**src/rtl/health_pkg.sv**
```systemverilog
// Shared state encoding and counter-width helper for the health classifier.
package health_pkg;

  typedef enum logic [1:0] {
    ST_INIT  = 2'd0,
    ST_OK    = 2'd1,
    ST_WARN  = 2'd2,
    ST_FAULT = 2'd3
  } health_state_t;

  // Bits needed to hold 0..max_val inclusive.
  function automatic int unsigned cnt_width(input int unsigned max_val);
    return (max_val < 1) ? 1 : $clog2(max_val + 1);
  endfunction

endpackage

```
**src/rtl/health_sat_counter.sv**
```systemverilog
// Saturating up-counter with synchronous clear; clear has priority over increment.
module health_sat_counter
  import health_pkg::*;
#(
  parameter  int unsigned MAX = 1,
  localparam int unsigned W   = cnt_width(MAX)
) (
  input  logic         clk,
  input  logic         rst_n,
  input  logic         inc,
  input  logic         clr,
  output logic [W-1:0] count
);

  localparam logic [W-1:0] MAX_V = W'(MAX);

  always_ff @(posedge clk or negedge rst_n) begin
    if (!rst_n) begin
      count <= '0;
    end else if (clr) begin
      count <= '0;
    end else if (inc && (count != MAX_V)) begin
      count <= count + 1'b1;
    end
  end

endmodule

```
**src/rtl/health_state_fsm.sv**
```systemverilog
// Heartbeat/error health classifier: INIT/OK/WARN/FAULT with registered LED decode.
module health_state_fsm
  import health_pkg::*;
#(
  parameter int unsigned TIMEOUT_LIMIT = 1000,
  parameter int unsigned FAULT_LIMIT   = 4000,
  parameter int unsigned RECOVER_COUNT = 3,
  parameter int unsigned ERR_FILTER    = 8
) (
  input  logic       clk,
  input  logic       rst_n,
  input  logic       heartbeat,
  input  logic       err_in,
  input  logic       clear,
  output logic       led_ok,
  output logic       blink_en,
  output logic       led_fault,
  output logic [1:0] state
);

  localparam int unsigned IW = cnt_width(FAULT_LIMIT);
  localparam int unsigned EW = cnt_width(ERR_FILTER);
  localparam int unsigned RW = cnt_width(RECOVER_COUNT);

  health_state_t state_q;
  health_state_t state_n;
  logic          state_chg;

  logic [IW-1:0] idle_cnt;
  logic [EW-1:0] err_cnt;
  logic [RW-1:0] recov_cnt;

  logic err_hit;
  logic idle_timeout;
  logic idle_fault;
  logic recov_done;
  logic err_clean;

  // Compare at 32 bits so limits larger than a counter's range never alias.
  assign err_hit      = (32'(err_cnt) == ERR_FILTER - 1) && err_in;
  assign idle_timeout = (32'(idle_cnt) == TIMEOUT_LIMIT - 1) && !heartbeat;
  assign idle_fault   = (32'(idle_cnt) == FAULT_LIMIT - 1) && !heartbeat;
  assign recov_done   = heartbeat && (32'(recov_cnt) == RECOVER_COUNT - 1);
  assign err_clean    = (err_cnt == '0) && !err_in;

  always_comb begin
    state_n = state_q;
    unique case (state_q)
      ST_INIT: begin
        if (err_hit)           state_n = ST_FAULT;
        else if (idle_timeout) state_n = ST_WARN;
        else if (heartbeat)    state_n = ST_OK;
      end
      ST_OK: begin
        if (err_hit)           state_n = ST_FAULT;
        else if (idle_timeout) state_n = ST_WARN;
      end
      ST_WARN: begin
        if (err_hit)           state_n = ST_FAULT;
        else if (idle_fault)   state_n = ST_FAULT;
        else if (recov_done)   state_n = ST_OK;
      end
      ST_FAULT: begin
        if (clear && err_clean) state_n = ST_INIT;
      end
    endcase
  end

  assign state_chg = (state_n != state_q);

  always_ff @(posedge clk or negedge rst_n) begin
    if (!rst_n) begin
      state_q   <= ST_INIT;
      led_ok    <= 1'b0;
      blink_en  <= 1'b0;
      led_fault <= 1'b0;
    end else begin
      state_q   <= state_n;
      led_ok    <= (state_n == ST_OK);
      blink_en  <= (state_n == ST_WARN);
      led_fault <= (state_n == ST_FAULT);
    end
  end

  assign state = state_q;

  health_sat_counter #(.MAX(FAULT_LIMIT)) u_idle_cnt (
    .clk   (clk),
    .rst_n (rst_n),
    .inc   (!heartbeat),
    .clr   (heartbeat || state_chg),
    .count (idle_cnt)
  );

  health_sat_counter #(.MAX(ERR_FILTER)) u_err_cnt (
    .clk   (clk),
    .rst_n (rst_n),
    .inc   (err_in),
    .clr   (!err_in),
    .count (err_cnt)
  );

  health_sat_counter #(.MAX(RECOVER_COUNT)) u_recov_cnt (
    .clk   (clk),
    .rst_n (rst_n),
    .inc   (heartbeat && (state_q == ST_WARN)),
    .clr   (state_chg),
    .count (recov_cnt)
  );

endmodule

```
**config.mk**
```make
export PLATFORM = ihp-sg13g2
export DESIGN_NAME = health_state_fsm
export DESIGN_NICKNAME = d
export VERILOG_FILES = /design/src/rtl/health_pkg.sv /design/src/rtl/health_sat_counter.sv /design/src/rtl/health_state_fsm.sv
export SDC_FILE = /design/constraint.sdc
export NUM_CORES = 1
export LEC_CHECK = 0
export CAP_MARGIN = 5
export CORE_MARGIN = 20
export CORE_UTILIZATION = 60
export DETAILED_ROUTE_END_ITERATION = 10
export DONT_BUFFER_PORTS = 1
export PLACE_DENSITY = 0.79
export RECOVER_POWER = 100
export SETUP_SLACK_MARGIN = 0.4
export SYNTH_ARGS = -nofsm -noshare
export SYNTH_HDL_FRONTEND = slang
export SYNTH_SLANG_ARGS = --single-unit
```
**constraint.sdc**
```tcl
create_clock -name clk -period 1.97 [get_ports clk]
set_clock_uncertainty 0.15 [all_clocks]
set_input_delay 0.197 -clock clk [delete_from_list [all_inputs] [get_ports clk]]
set_output_delay 0.197 -clock clk [all_outputs]
set_load 0.05 [all_outputs]
```
==> flow_summary_export.csv, run 1 <==
group,metric,value,unit
place,portBuffers,0,
yosys,synth_area_per_cell,16.57,um^2
floorplanning,n_tap_cell,0,
critical_path,crit_slowest_cell,"nor4_1",
power,p_comb_share,11.2,%
critical_path,cp_max_fo,8,
route,dr_wl_metal3,1.787,mm
critical_path,reg2reg_slack,0.30,ns
hold_path,hold_class,"in -> reg",
critical_path,required,1.90,ns
place,dpl_cell_area,0.002317,mm^2
grt,grt_pass1_vias,1052,
sta,slew_headroom,85.89,%
route,metal4_wirelength,214,um
grt,grt.total_usage,5.167,%
grt,overflow,0,
hold_path,hp-start,"heartbeat",
sta,drv_fanout,0,
critical_path,startpoint_type,"flip-flop",
sta,tns,0,ns
place,dp_slack,0.4678,ns
critical_path,slowest_delay,0.32,ns
grt,antenna_found_initial,0,
sta,max_freq,599.4,MHz
sta,final-max-slew-violation-count,0,
clock_network,clock-root-buffer,"buf_2",
critical_path,critical-path-top-delay-family,"simple AND/OR/NAND/NOR gates",
yosys,synth_area,0.002337,mm^2
route,via_count,1037,
route,drtIter0Drc,57,
yosys,synthDistinctLibCells,30,
floorplanning,fp.dieW,102.4,um
route,via_per_inst,6.690,
route,antenna_left,0,
critical_path,criticalPathCategory,"reg -> reg",
floorplanning,ioPinCount,10,
power,switching_power,226.9,uW
power,power_density,417.7,mW/mm^2
power,power_frac_clock,14.4,%
floorplanning,die_area,0.01049,mm^2
route,drc,0,
clock_network,cts.sinks,23,
critical_path,path_buf_inv,1,
route,drt_first_pass_iters,4,
run,maxCapViolations,0,
clock_network,htreeDepth,2,
yosys,synth_seq_area_share,48.22,%
layout,finalInstanceArea,0.002433,mm^2
hold_path,min_to,"u_idle_cnt.count[10]",
yosys,ys.flop_type,"dfrbpq_1",
critical_path,r2r_cells,6,
power,cellLeakagePower,77.51,nW
clock_network,clk_path_buf_depth,2,
floorplanning,initial_core_util,66.56,%
critical_path,cp-end-kind,"flip-flop",
sta,setup_viol,0,
route,wl_metal2,1.769,mm
critical_path,path_cells,"nand4_1 -> nor4_1 -> a221oi_1 -> a21oi_2 -> buf_1 -> nor3_1",
place,gp_congestion,0.4773,
power,power.internal,789.3,uW
sta,rsz0062_at_grt,"false",
sta,layout_min_cycle_time,1.668,ns
grt,grt_max_degree,24,
clock_network,clk_pin_slew,0.06,ns
yosys,synth_nets,146,
power,p_sw_share,22.33,%
floorplanning,die_h,102.4,um
route,drt_wl_total,3.772,mm
outcome,status,"finished, final reports clean",
power,peakVddDrop,3.133,mV
critical_path,r2r-start,"u_idle_cnt.count[6]",
sta,finalCritPeriodShare,84.69,%
layout,area_growth,4.115,%
route,wire_per_inst,24.34,um
layout,antenna_cells,0,
grt,grt_pass1_wl,6.069,mm
clock_network,cts_buffers,5,
sta,final_hold_viol_count,0,
place,place_hpwl,2.661,mm
yosys,ys_seq_elements,23,
critical_path,r2r-end,"u_idle_cnt.count[0]",
power,p_seq_share,74.3,%
yosys,yosys_warnings,1,
hold_path,hold_path_depth,3,
clock_network,cts_tree,"done",
sta,setup_ws,0.3017,ns
layout,final_layout_size_suffix_gt1_share,7.097,%
floorplanning,core_area,0.003511,mm^2
sta,tightest_slew,0.3538,ns
clock_network,clock_latency,0.20,ns
floorplanning,rows,15,
layout,fin_nets,161,
critical_path,worstPathArrival,1.60,ns
yosys,syn_inst,141,
-- registers in the layout (all words and copies together), names as in the netlist --
signal,flops
blink_en,1
led_fault,1
led_ok,1
state,2
u_err_cnt.count,4
u_idle_cnt.count,12
u_recov_cnt.count,2
-- metrics by stage --
stage | power, mW | cells | hold slack, ns | util, %
floorplan | 0.8461 | 141 | 0.1325 | -
CTS | 1.018 | 149 | 0.03116 | 68.37
detailed placement | 0.8724 | 141 | 0.1387 | 65.99
global placement | 0.8691 | 141 | 0.1361 | 65.99
finish | 1.016 | 155 | 0.03208 | 69.30
global route | 1.051 | 155 | 0.03995 | 69.30
-- power by group through the flow --
stage | Sequential (mW) | Combinational (mW) | Clock (mW)
final | 0.756 | 0.114 | 0.147
after floorplan | 0.768 | 0.0782 | 0
after detailed placement | 0.770 | 0.103 | 0
after CTS | 0.757 | 0.113 | 0.149
after global routing | 0.760 | 0.127 | 0.164
after global placement | 0.766 | 0.103 | 0
-- worst register-to-register path, stage delays in order, from the launching register on --
cell and delay (ns):
dfrbpq_1 0.26, nand4_1 0.16, nor4_1 0.32, a221oi_1 0.22
a21oi_2 0.17, buf_1 0.20, nor3_1 0.08
-- final cells by class --
| class | count | area, um^2 |
|---|---|---|
| Sequential cell | 23 | 1127 |
| Multi-Input combinational cell | 110 | 1119 |
| Fill cell | 170 | 1078 |
| Timing Repair Buffer | 13 | 119.8 |
| Clock buffer | 5 | 45.36 |
| Inverter | 3 | 16.33 |
| Clock inverter | 1 | 5.443 |
-- layer usage --
| layer | up-vias | GRT usage, % | part of all wire (%) |
|---|---|---|---|
| Metal4 | 0 | 0.2286 | 5.7 |
| Metal1 | 538 | - | - |
| Metal3 | 39 | 8.276 | 47 |
| Metal5 | - | 0 | 0 |
| Metal2 | 460 | 12.76 | 47 |
-- worst max-delay path by stage --
stage | from | endpoint | slack [ns] | depth (start not counted)
finish | u_idle_cnt.count[6] | u_idle_cnt.count[0] | 0.30 | 6
global route | u_idle_cnt.count[6] | u_idle_cnt.count[0] | 0.26 | 6
CTS | u_idle_cnt.count[6] | u_idle_cnt.count[0] | 0.45 | 6
detailed placement | u_idle_cnt.count[6] | u_idle_cnt.count[0] | 0.47 | 6
global placement | u_idle_cnt.count[6] | u_idle_cnt.count[4] | 0.52 | 6
floorplan | u_idle_cnt.count[1] | u_idle_cnt.count[11] | 0.77 | 5
-- cells in the final DEF (no fill, tap or decap) --
cell type and n:
nand3b_1 2, or4_1 1, nor2b_2 1, xnor2_1 7
a221oi_1 2, nor4_1 6, xor2_1 7, and4_1 1
buf_1 10, nor2b_1 5, nor3_2 2, buf_2 5
nor3_1 14, buf_4 1, a21oi_2 2, nand4_1 3
nand2_1 19, a21oi_1 5, a22oi_1 2, and3_1 1
o21ai_1 4, or2_1 2, and2_1 7, nor2_1 8
inv_1 4, dlygate4sd3_1 2, mux2_1 1, nand2b_1 2
or3_1 1, dfrbpq_1 23, nand3_1 5
-- Yosys cell counts (all sizes together), types with 5 or more instances --
cell | count | area share, %
nand2 | 19 | 5.9
nand3 | 5 | 1.9
buf | 5 | 2.4
nor2 | 8 | 2.5
nor3 | 16 | 7.1
a21oi | 7 | 3.2
and2 | 7 | 2.7
nor4 | 6 | 3.3
nor2b | 6 | 2.5
xnor2 | 7 | 4.3
dfrbpq | 23 | 48
xor2 | 7 | 4.3
-- kinds of logic (layout without fill, tap and decap cells) --
group	Yosys count	in the layout	synth area share, %
simple gates	80	80	32.30
flops	23	23	48.22
compound gates	15	15	6.907
xor+xnor	14	14	8.696
buf+inv	8	22	3.106
mux	1	1	0.7764
-- repair_timing --
item,4_1_cts,5_1_grt
resized for setup,0,1
endpoints found under the setup margin,0,9
hold endpoints to repair,27,0
setup buffers,0,2
hold buffers,2,0
Note: power is estimated with default switching activity, not from simulation.
==> inputs of run 2 (changes only) <==
--- a/config.mk
+++ b/config.mk
@@ -5,12 +5,13 @@
 export SDC_FILE = /design/constraint.sdc
 export NUM_CORES = 1
 export LEC_CHECK = 0
+export ABC_AREA = 1
 export CAP_MARGIN = 5
-export CORE_MARGIN = 20
-export CORE_UTILIZATION = 60
+export CORE_AREA = 20 20 83 86
 export DETAILED_ROUTE_END_ITERATION = 10
+export DIE_AREA = 0 0 103 106
 export DONT_BUFFER_PORTS = 1
-export PLACE_DENSITY = 0.79
+export PLACE_DENSITY = 0.74
 export RECOVER_POWER = 100
 export SETUP_SLACK_MARGIN = 0.4
 export SYNTH_ARGS = -nofsm -noshare
==> constraint.sdc (replaced) <==
create_clock -name clk -period 1.6 [get_ports clk]
set_clock_uncertainty 0.15 [all_clocks]
set_input_delay 0.16 -clock clk [delete_from_list [all_inputs] [get_ports clk]]
set_output_delay 0.16 -clock clk [all_outputs]
set_load 0.05 [all_outputs]
==> run 2 against run 1 <==
  * Total power increased by 66%
  * Clock power grew 35%
  * Global-route usage is 0.61 points lower
  * Combinational power increased to 4.4 times the previous value
  * Synthesized cell count shrank 0.71%
  * Clock-buffer cell count is 2 higher
  * Critical endpoint is now led_ok
  * Largest cell class unchanged
==> flow_summary_export.csv, run 2 <==
group,metric,value,unit
power,cellLeakagePower,86.65,nW
critical_path,crit_top_cell,"buf_1",
critical_path,crit_slowest_cell,"dfrbpq_1",
yosys,ys.flop_type,"dfrbpq_1",
critical_path,worst-path-stages,11,
critical_path,critical-path-top-delay-family,"buffers and inverters",
critical_path,slowest_delay,0.20,ns
route,drt_wl_total,3.482,mm
place,place_hpwl,2.247,mm
clock_network,clk_path_buf_depth,2,
sta,final_hold_viol_count,0,
grt,grt_max_degree,24,
layout,fin_cells,182,
layout,finalInstanceArea,0.002615,mm^2
yosys,synth.top_cell.area_share,51.84,%
sta,setup_ws,0.1458,ns
floorplanning,die_h,106,um
power,power.internal,1.182,mW
yosys,synth_common_cells,"dfrbpq_1, inv_1, nand2_1",
critical_path,worstPathArrival,1.39,ns
critical_path,path_cells,"nand3_1 -> buf_1 -> inv_2 -> nand3_1 -> buf_1 -> buf_1 -> buf_1 -> nand2b_1 -> a21oi_1 -> buf_1 -> nor2_2",
layout,final_layout_size_suffix_gt1_share,27.47,%
layout,mostFrequentLayoutCells,"buf_1, dfrbpq_1, inv_1",
hold_path,hold_class,"in -> reg",
layout,final_common_cell,"buf_1",
critical_path,cp_max_fo,3,
yosys,synth.most_common_cell,"dfrbpq_1",
power,p_comb_share,29.7,%
route,drt_first_pass_iters,4,
layout,area_growth,20.28,%
layout,largest_reg_flops,12,
floorplanning,n_tap_cell,0,
critical_path,criticalPathCategory,"reg -> reg",
layout,fin_nets,186,
clock_network,clk_pin_slew,0.07,ns
clock_network,clock_latency,0.20,ns
critical_path,path_buf_inv,6,
clock_network,cts_tree,"done",
layout,regMostFlops,"u_idle_cnt.count",
clock_network,cts_buffers,5,
grt,overflow,0,
floorplanning,fp.dieW,103,um
sta,finalCritPeriodShare,90.89,%
critical_path,r2r-start,"u_idle_cnt.count[2]",
yosys,synth_seq_area_share,51.84,%
sta,tns,0,ns
sta,layout_min_cycle_time,1.454,ns
layout,antenna_cells,0,
critical_path,startpoint_type,"flip-flop",
sta,drv_fanout,0,
sta,final-max-slew-violation-count,0,
yosys,synth_area_per_cell,15.53,um^2
yosys,syn_inst,140,
route,drtIter0Drc,61,
grt,antenna_found_initial,0,
clock_network,clock-root-buffer,"buf_2",
power,power_frac_clock,11.7,%
place,dp_slack,0.04009,ns
place,dpl_cell_area,0.002219,mm^2
power,p_sw_share,29.97,%
grt,grt_pass1_vias,975,
power,power_density,645.5,mW/mm^2
place,dp.cells,147,
grt,grt_pass1_wl,5.508,mm
clock_network,cts.sinks,23,
sta,max_freq,687.7,MHz
clock_network,htreeDepth,2,
route,drc,0,
yosys,synth_area,0.002174,mm^2
route,via_per_inst,5.560,
yosys,synthTopCellsByArea,"dfrbpq_1, nor2b_2, nand2_1, inv_1, nor2_1",
power,p_seq_share,58.6,%
critical_path,r2r-end,"led_ok",
yosys,yosys_warnings,1,
critical_path,r2r_cells,11,
sta,slew_headroom,90.09,%
yosys,synthDistinctLibCells,18,
yosys,ys_seq_elements,23,
sta,hold_slack,0.04129,ns
critical_path,endpoint,"led_ok",
sta,tightest_slew,0.2484,ns
critical_path,reg2reg_slack,0.15,ns
floorplanning,ioPinCount,10,
layout,fillers,181,
power,peakVddDrop,3.302,mV
floorplanning,core_area,0.003774,mm^2
place,portBuffers,0,
place,gp_congestion,0.4579,
grt,grt.total_usage,4.556,%
run,maxCapViolations,0,
yosys,synth_nets,145,
route,wire_per_inst,19.13,um
floorplanning,initial_core_util,57.60,%
route,antenna_left,0,
route,via_count,1012,
yosys,synth_top_area_cell,"dfrbpq_1",
critical_path,cp-end-kind,"flip-flop",
power,switching_power,505.7,uW
floorplanning,rows,16,
layout,reg.largest.list,"u_idle_cnt.count (12), u_err_cnt.count (4)",
sta,setup_viol,0,
sta,rsz0062_at_grt,"true",
critical_path,critPathLaunch,"u_idle_cnt.count[2]",
outcome,status,"finished, final reports clean",
critical_path,required,1.53,ns
floorplanning,die_area,0.01092,mm^2
==> run 2: cell count changes after synthesis, sizes merged, moves of 3 or more <==
cell,before,now
xor2,7,1
nor2,8,15
nor3,16,10
inv,3,20
nand3,5,8
nand2,19,22
nor4,6,1
buf,5,1
and2,7,0
nor2b,6,17
==> run 2: how the worst min path moves through the flow <==
| stage | cells past startpoint | startpoint | end | slack, ns |
|---|---|---|---|---|
| after global placement | 2 | err_in | u_err_cnt.count[1] | 0.11 |
| after floorplan | 2 | err_in | u_err_cnt.count[1] | 0.1 |
| after CTS | 4 | heartbeat | u_recov_cnt.count[1] | 0.008 |
| after detailed placement | 2 | err_in | u_err_cnt.count[1] | 0.11 |
| final | 4 | heartbeat | u_recov_cnt.count[1] | 0.04 |
| after global routing | 4 | heartbeat | u_recov_cnt.count[1] | 0.03 |
==> run 2: routing by layer <==
metal   vias up  track usage, %  wire, um
Metal1      543               -         -
Metal2      444           12.41      1886
Metal3       25           6.616      1445
Metal4        0         0.09195       150
Metal5        -               0         0
==> run 2: final cells by class <==
type | instances | area [um^2] | share of cell area, %
flip-flops and latches | 23 | 1136 | 43.44
multi-input cells | 96 | 981.6 | 37.54
repair buffers | 35 | 304.8 | 11.66
inverters | 20 | 127.0 | 4.858
clock buffers | 7 | 59.88 | 2.290
clock inverters | 1 | 5.443 | 0.2082
==> run 2: cell families after synthesis <==
kind of cell / after synthesis / synth area share (%)
AO/OA/AOI/OAI: 12 / 5.008
XOR/XNOR: 8 / 5.342
buffers and inverters: 21 / 5.676
flip-flops: 23 / 51.84
AND/OR/NAND/NOR: 76 / 32.14
==> run 2: tightest hold or removal path, cell delays in order <==
cell     delay, ns
nand2_1       0.03
a21oi_1       0.05
a21oi_1       0.09
nor2_2        0.04
==> run 2: repair_timing <==
| action | in CTS | in global routing |
|---|---|---|
| setup endpoints to repair | 18 | 19 |
| gates resized for setup | 20 | 12 |
| hold endpoints to repair | 27 | 0 |
| setup buffers | 15 | 4 |
| hold buffers | 4 | 0 |
| pin swaps | 5 | 11 |
==> run 2: power groups by stage <==
| stage | logic [mW] | clock network [mW] | registers [mW] |
|---|---|---|---|
| after detailed placement | 0.331 | 0 | 1.01 |
| after global routing | 0.546 | 0.229 | 0.997 |
| final | 0.501 | 0.198 | 0.989 |
| after global placement | 0.325 | 0 | 1.01 |
| after CTS | 0.451 | 0.206 | 0.990 |
| after floorplan | 0.233 | 0 | 1.04 |
==> run 2: per-stage QoR <==
step | utilization, % | power [mW]
finish | 69.28 | 1.688
global route | 69.28 | 1.771
CTS | 67.12 | 1.646
detailed placement | 58.80 | 1.339
global placement | 58.80 | 1.331
floorplan | - | 1.269
==> inputs of run 3 (changes only) <==
--- a/config.mk
+++ b/config.mk
@@ -7,11 +7,11 @@
 export LEC_CHECK = 0
 export ABC_AREA = 1
 export CAP_MARGIN = 5
-export CORE_AREA = 20 20 83 86
+export CORE_MARGIN = 20
+export CORE_UTILIZATION = 50
 export DETAILED_ROUTE_END_ITERATION = 10
-export DIE_AREA = 0 0 103 106
 export DONT_BUFFER_PORTS = 1
-export PLACE_DENSITY = 0.74
+export PLACE_DENSITY = 0.68
 export RECOVER_POWER = 100
 export SETUP_SLACK_MARGIN = 0.4
 export SYNTH_ARGS = -nofsm -noshare
==> constraint.sdc (replaced) <==
create_clock -name clk -period 1.6 [get_ports clk]
set_clock_uncertainty 0.15 [all_clocks]
set_input_delay 0.08 -clock clk [delete_from_list [all_inputs] [get_ports clk]]
set_output_delay 0.08 -clock clk [all_outputs]
set_load 0.05 [all_outputs]
==> run 3 against run 2 <==
  * Core utilization increased by 0.61 points
  * Critical path depth unchanged
  * Via count increased by 6.1%
  * Non-clock buffer count increased by 15
==> flow_summary_export.csv, run 3 (synthesis results as in run 2) <==
group,metric,value,unit
layout,area_growth,27.88,%
critical_path,r2r_cells,11,
sta,max_freq,671.5,MHz
place,dpl_cell_area,0.002212,mm^2
power,cellLeakagePower,90.80,nW
grt,overflow,0,
sta,final-max-slew-violation-count,0,
route,via_count,1074,
floorplanning,rows,16,
layout,reg.largest.list,"u_idle_cnt.count (12), u_err_cnt.count (4)",
sta,tns,0,ns
layout,finalInstanceArea,0.002780,mm^2
clock_network,clock_latency,0.20,ns
route,via_per_inst,5.452,
layout,fin_util,69.89,%
route,wire_per_inst,19.45,um
place,portBuffers,0,
sta,finalCritPeriodShare,93.08,%
grt,grt_max_degree,24,
critical_path,criticalPathCategory,"reg -> reg",
route,drt_wl_total,3.831,mm
hold_path,hold_path_depth,5,
critical_path,r2r-start,"u_err_cnt.count[1]",
layout,final_common_cell,"buf_1",
clock_network,cts_tree,"done",
clock_network,htreeDepth,2,
floorplanning,fp.dieW,105.9,um
layout,mostFrequentLayoutCells,"buf_1, inv_1, nor2b_2, dfrbpq_1, nand2_2",
sta,slew_headroom,90.96,%
critical_path,required,1.54,ns
clock_network,cts.sinks,23,
power,power_density,610.0,mW/mm^2
critical_path,cp-end-kind,"flip-flop",
floorplanning,die_area,0.01122,mm^2
critical_path,crit_top_cell,"nand2_2",
sta,drv_fanout,0,
sta,final_hold_viol_count,0,
place,place_hpwl,2.138,mm
floorplanning,n_tap_cell,0,
critical_path,critical-path-top-delay-family,"simple AND/OR/NAND/NOR gates",
layout,largest_reg_flops,12,
floorplanning,die_h,105.9,um
floorplanning,core_area,0.003977,mm^2
route,drc,0,
critical_path,worstPathArrival,1.43,ns
floorplanning,ioPinCount,10,
grt,grt_pass1_wl,6.156,mm
route,drtIter0Drc,79,
power,peakVddDrop,11.28,mV
layout,antenna_cells,0,
layout,regMostFlops,"u_idle_cnt.count",
route,antenna_left,0,
critical_path,startpoint_type,"flip-flop",
outcome,status,"finished, final reports clean",
grt,antenna_found_initial,0,
clock_network,clock-root-buffer,"buf_2",
critical_path,crit_slowest_cell,"dfrbpq_1",
grt,grt_pass1_vias,1065,
critical_path,r2r-end,"u_idle_cnt.count[4]",
hold_path,min_to,"u_err_cnt.count[3]",
floorplanning,initial_core_util,54.65,%
grt,grt.total_usage,5.061,%
power,p_total,1.696,mW
critical_path,path_buf_inv,3,
sta,tightest_slew,0.2266,ns
clock_network,clk_path_buf_depth,2,
critical_path,reg2reg_slack,0.11,ns
run,maxCapViolations,0,
critical_path,slowest_delay,0.25,ns
critical_path,path_cells,"nand2_2 -> nor4_2 -> inv_2 -> buf_1 -> nand2_1 -> o21ai_1 -> nand2_2 -> nand2_2 -> nand3_1 -> buf_4 -> nor2b_2",
hold_path,hold_class,"in -> reg",
layout,fin_nets,201,
sta,layout_min_cycle_time,1.489,ns
sta,setup_viol,0,
sta,rsz0062_at_grt,"true",
route,drt_first_pass_iters,4,
clock_network,cts_buffers,5,
clock_network,clk_pin_slew,0.07,ns
layout,final_layout_size_suffix_gt1_share,31.98,%
hold_path,hp-start,"err_in",
critical_path,cp_max_fo,7,
place,gp_congestion,0.4578,
run 3: worst reg2reg max path, delay by kind of cell (launching register included):
| family | cells | stage delay, ns |
|---|---|---|
| buf+inv | 3 | 0.31 |
| flops | 1 | 0.25 |
| compound gates | 1 | 0.08 |
| simple gates | 7 | 0.61 |
run 3: worst max path at each step:
| stage | start | endpoint | slack (ns) | cells after the start |
|---|---|---|---|---|
| after floorplan | u_idle_cnt.count[2] | u_idle_cnt.count[0] | 0.26 | 11 |
| after global placement | u_err_cnt.count[0] | u_idle_cnt.count[5] | 0.09 | 11 |
| after detailed placement | u_err_cnt.count[0] | u_idle_cnt.count[4] | 0.06 | 11 |
| after CTS | u_idle_cnt.count[0] | u_idle_cnt.count[7] | 0.22 | 11 |
| after global routing | u_err_cnt.count[1] | u_idle_cnt.count[4] | 0.01 | 11 |
| final | u_err_cnt.count[1] | u_idle_cnt.count[4] | 0.11 | 11 |
run 3: what timing repair did:
| action | 4_1_cts | 5_1_grt |
|---|---|---|
| setup buffers | 28 | 6 |
| pin swaps | 10 | 12 |
| endpoints found under the setup margin | 18 | 19 |
| hold buffers | 5 | 0 |
| hold endpoints to repair | 29 | 0 |
| resized for setup | 26 | 17 |
run 3: area by class of cell:
cell class                 count  area, um^2
fill                         190        1198
sequential                    23        1145
multi-input combinational     96        1020
timing repair buffer          50       426.4
inverter                      20       123.4
clock buffer                   7       59.88
clock inverter                 1       5.443
run 3: power by group:
part | internal, mW | total [mW] | switching (mW)
logic | 0.201 | 0.503 | 0.302
registers | 0.902 | 0.995 | 0.0927
clock network | 0.0783 | 0.198 | 0.119
total | 1.18 | 1.70 | 0.514
run 3: metrics by stage:
stage               hold slack [ns]  std cells  setup slack [ns]
floorplan                   0.01736        140            0.2570
global placement            0.02562        146           0.08502
detailed placement          0.02304        146           0.06377
CTS                         0.02653        187            0.2158
global route                0.03489        197           0.01118
finish                      0.03064        197            0.1107
run 3: metal layers:
layer   up-vias  wire length, um  track usage [%]
Metal4        0              245                0
Metal3       40             1462            6.810
Metal1      573                -                -
Metal5        -                0                0
Metal2      461             2123            14.45
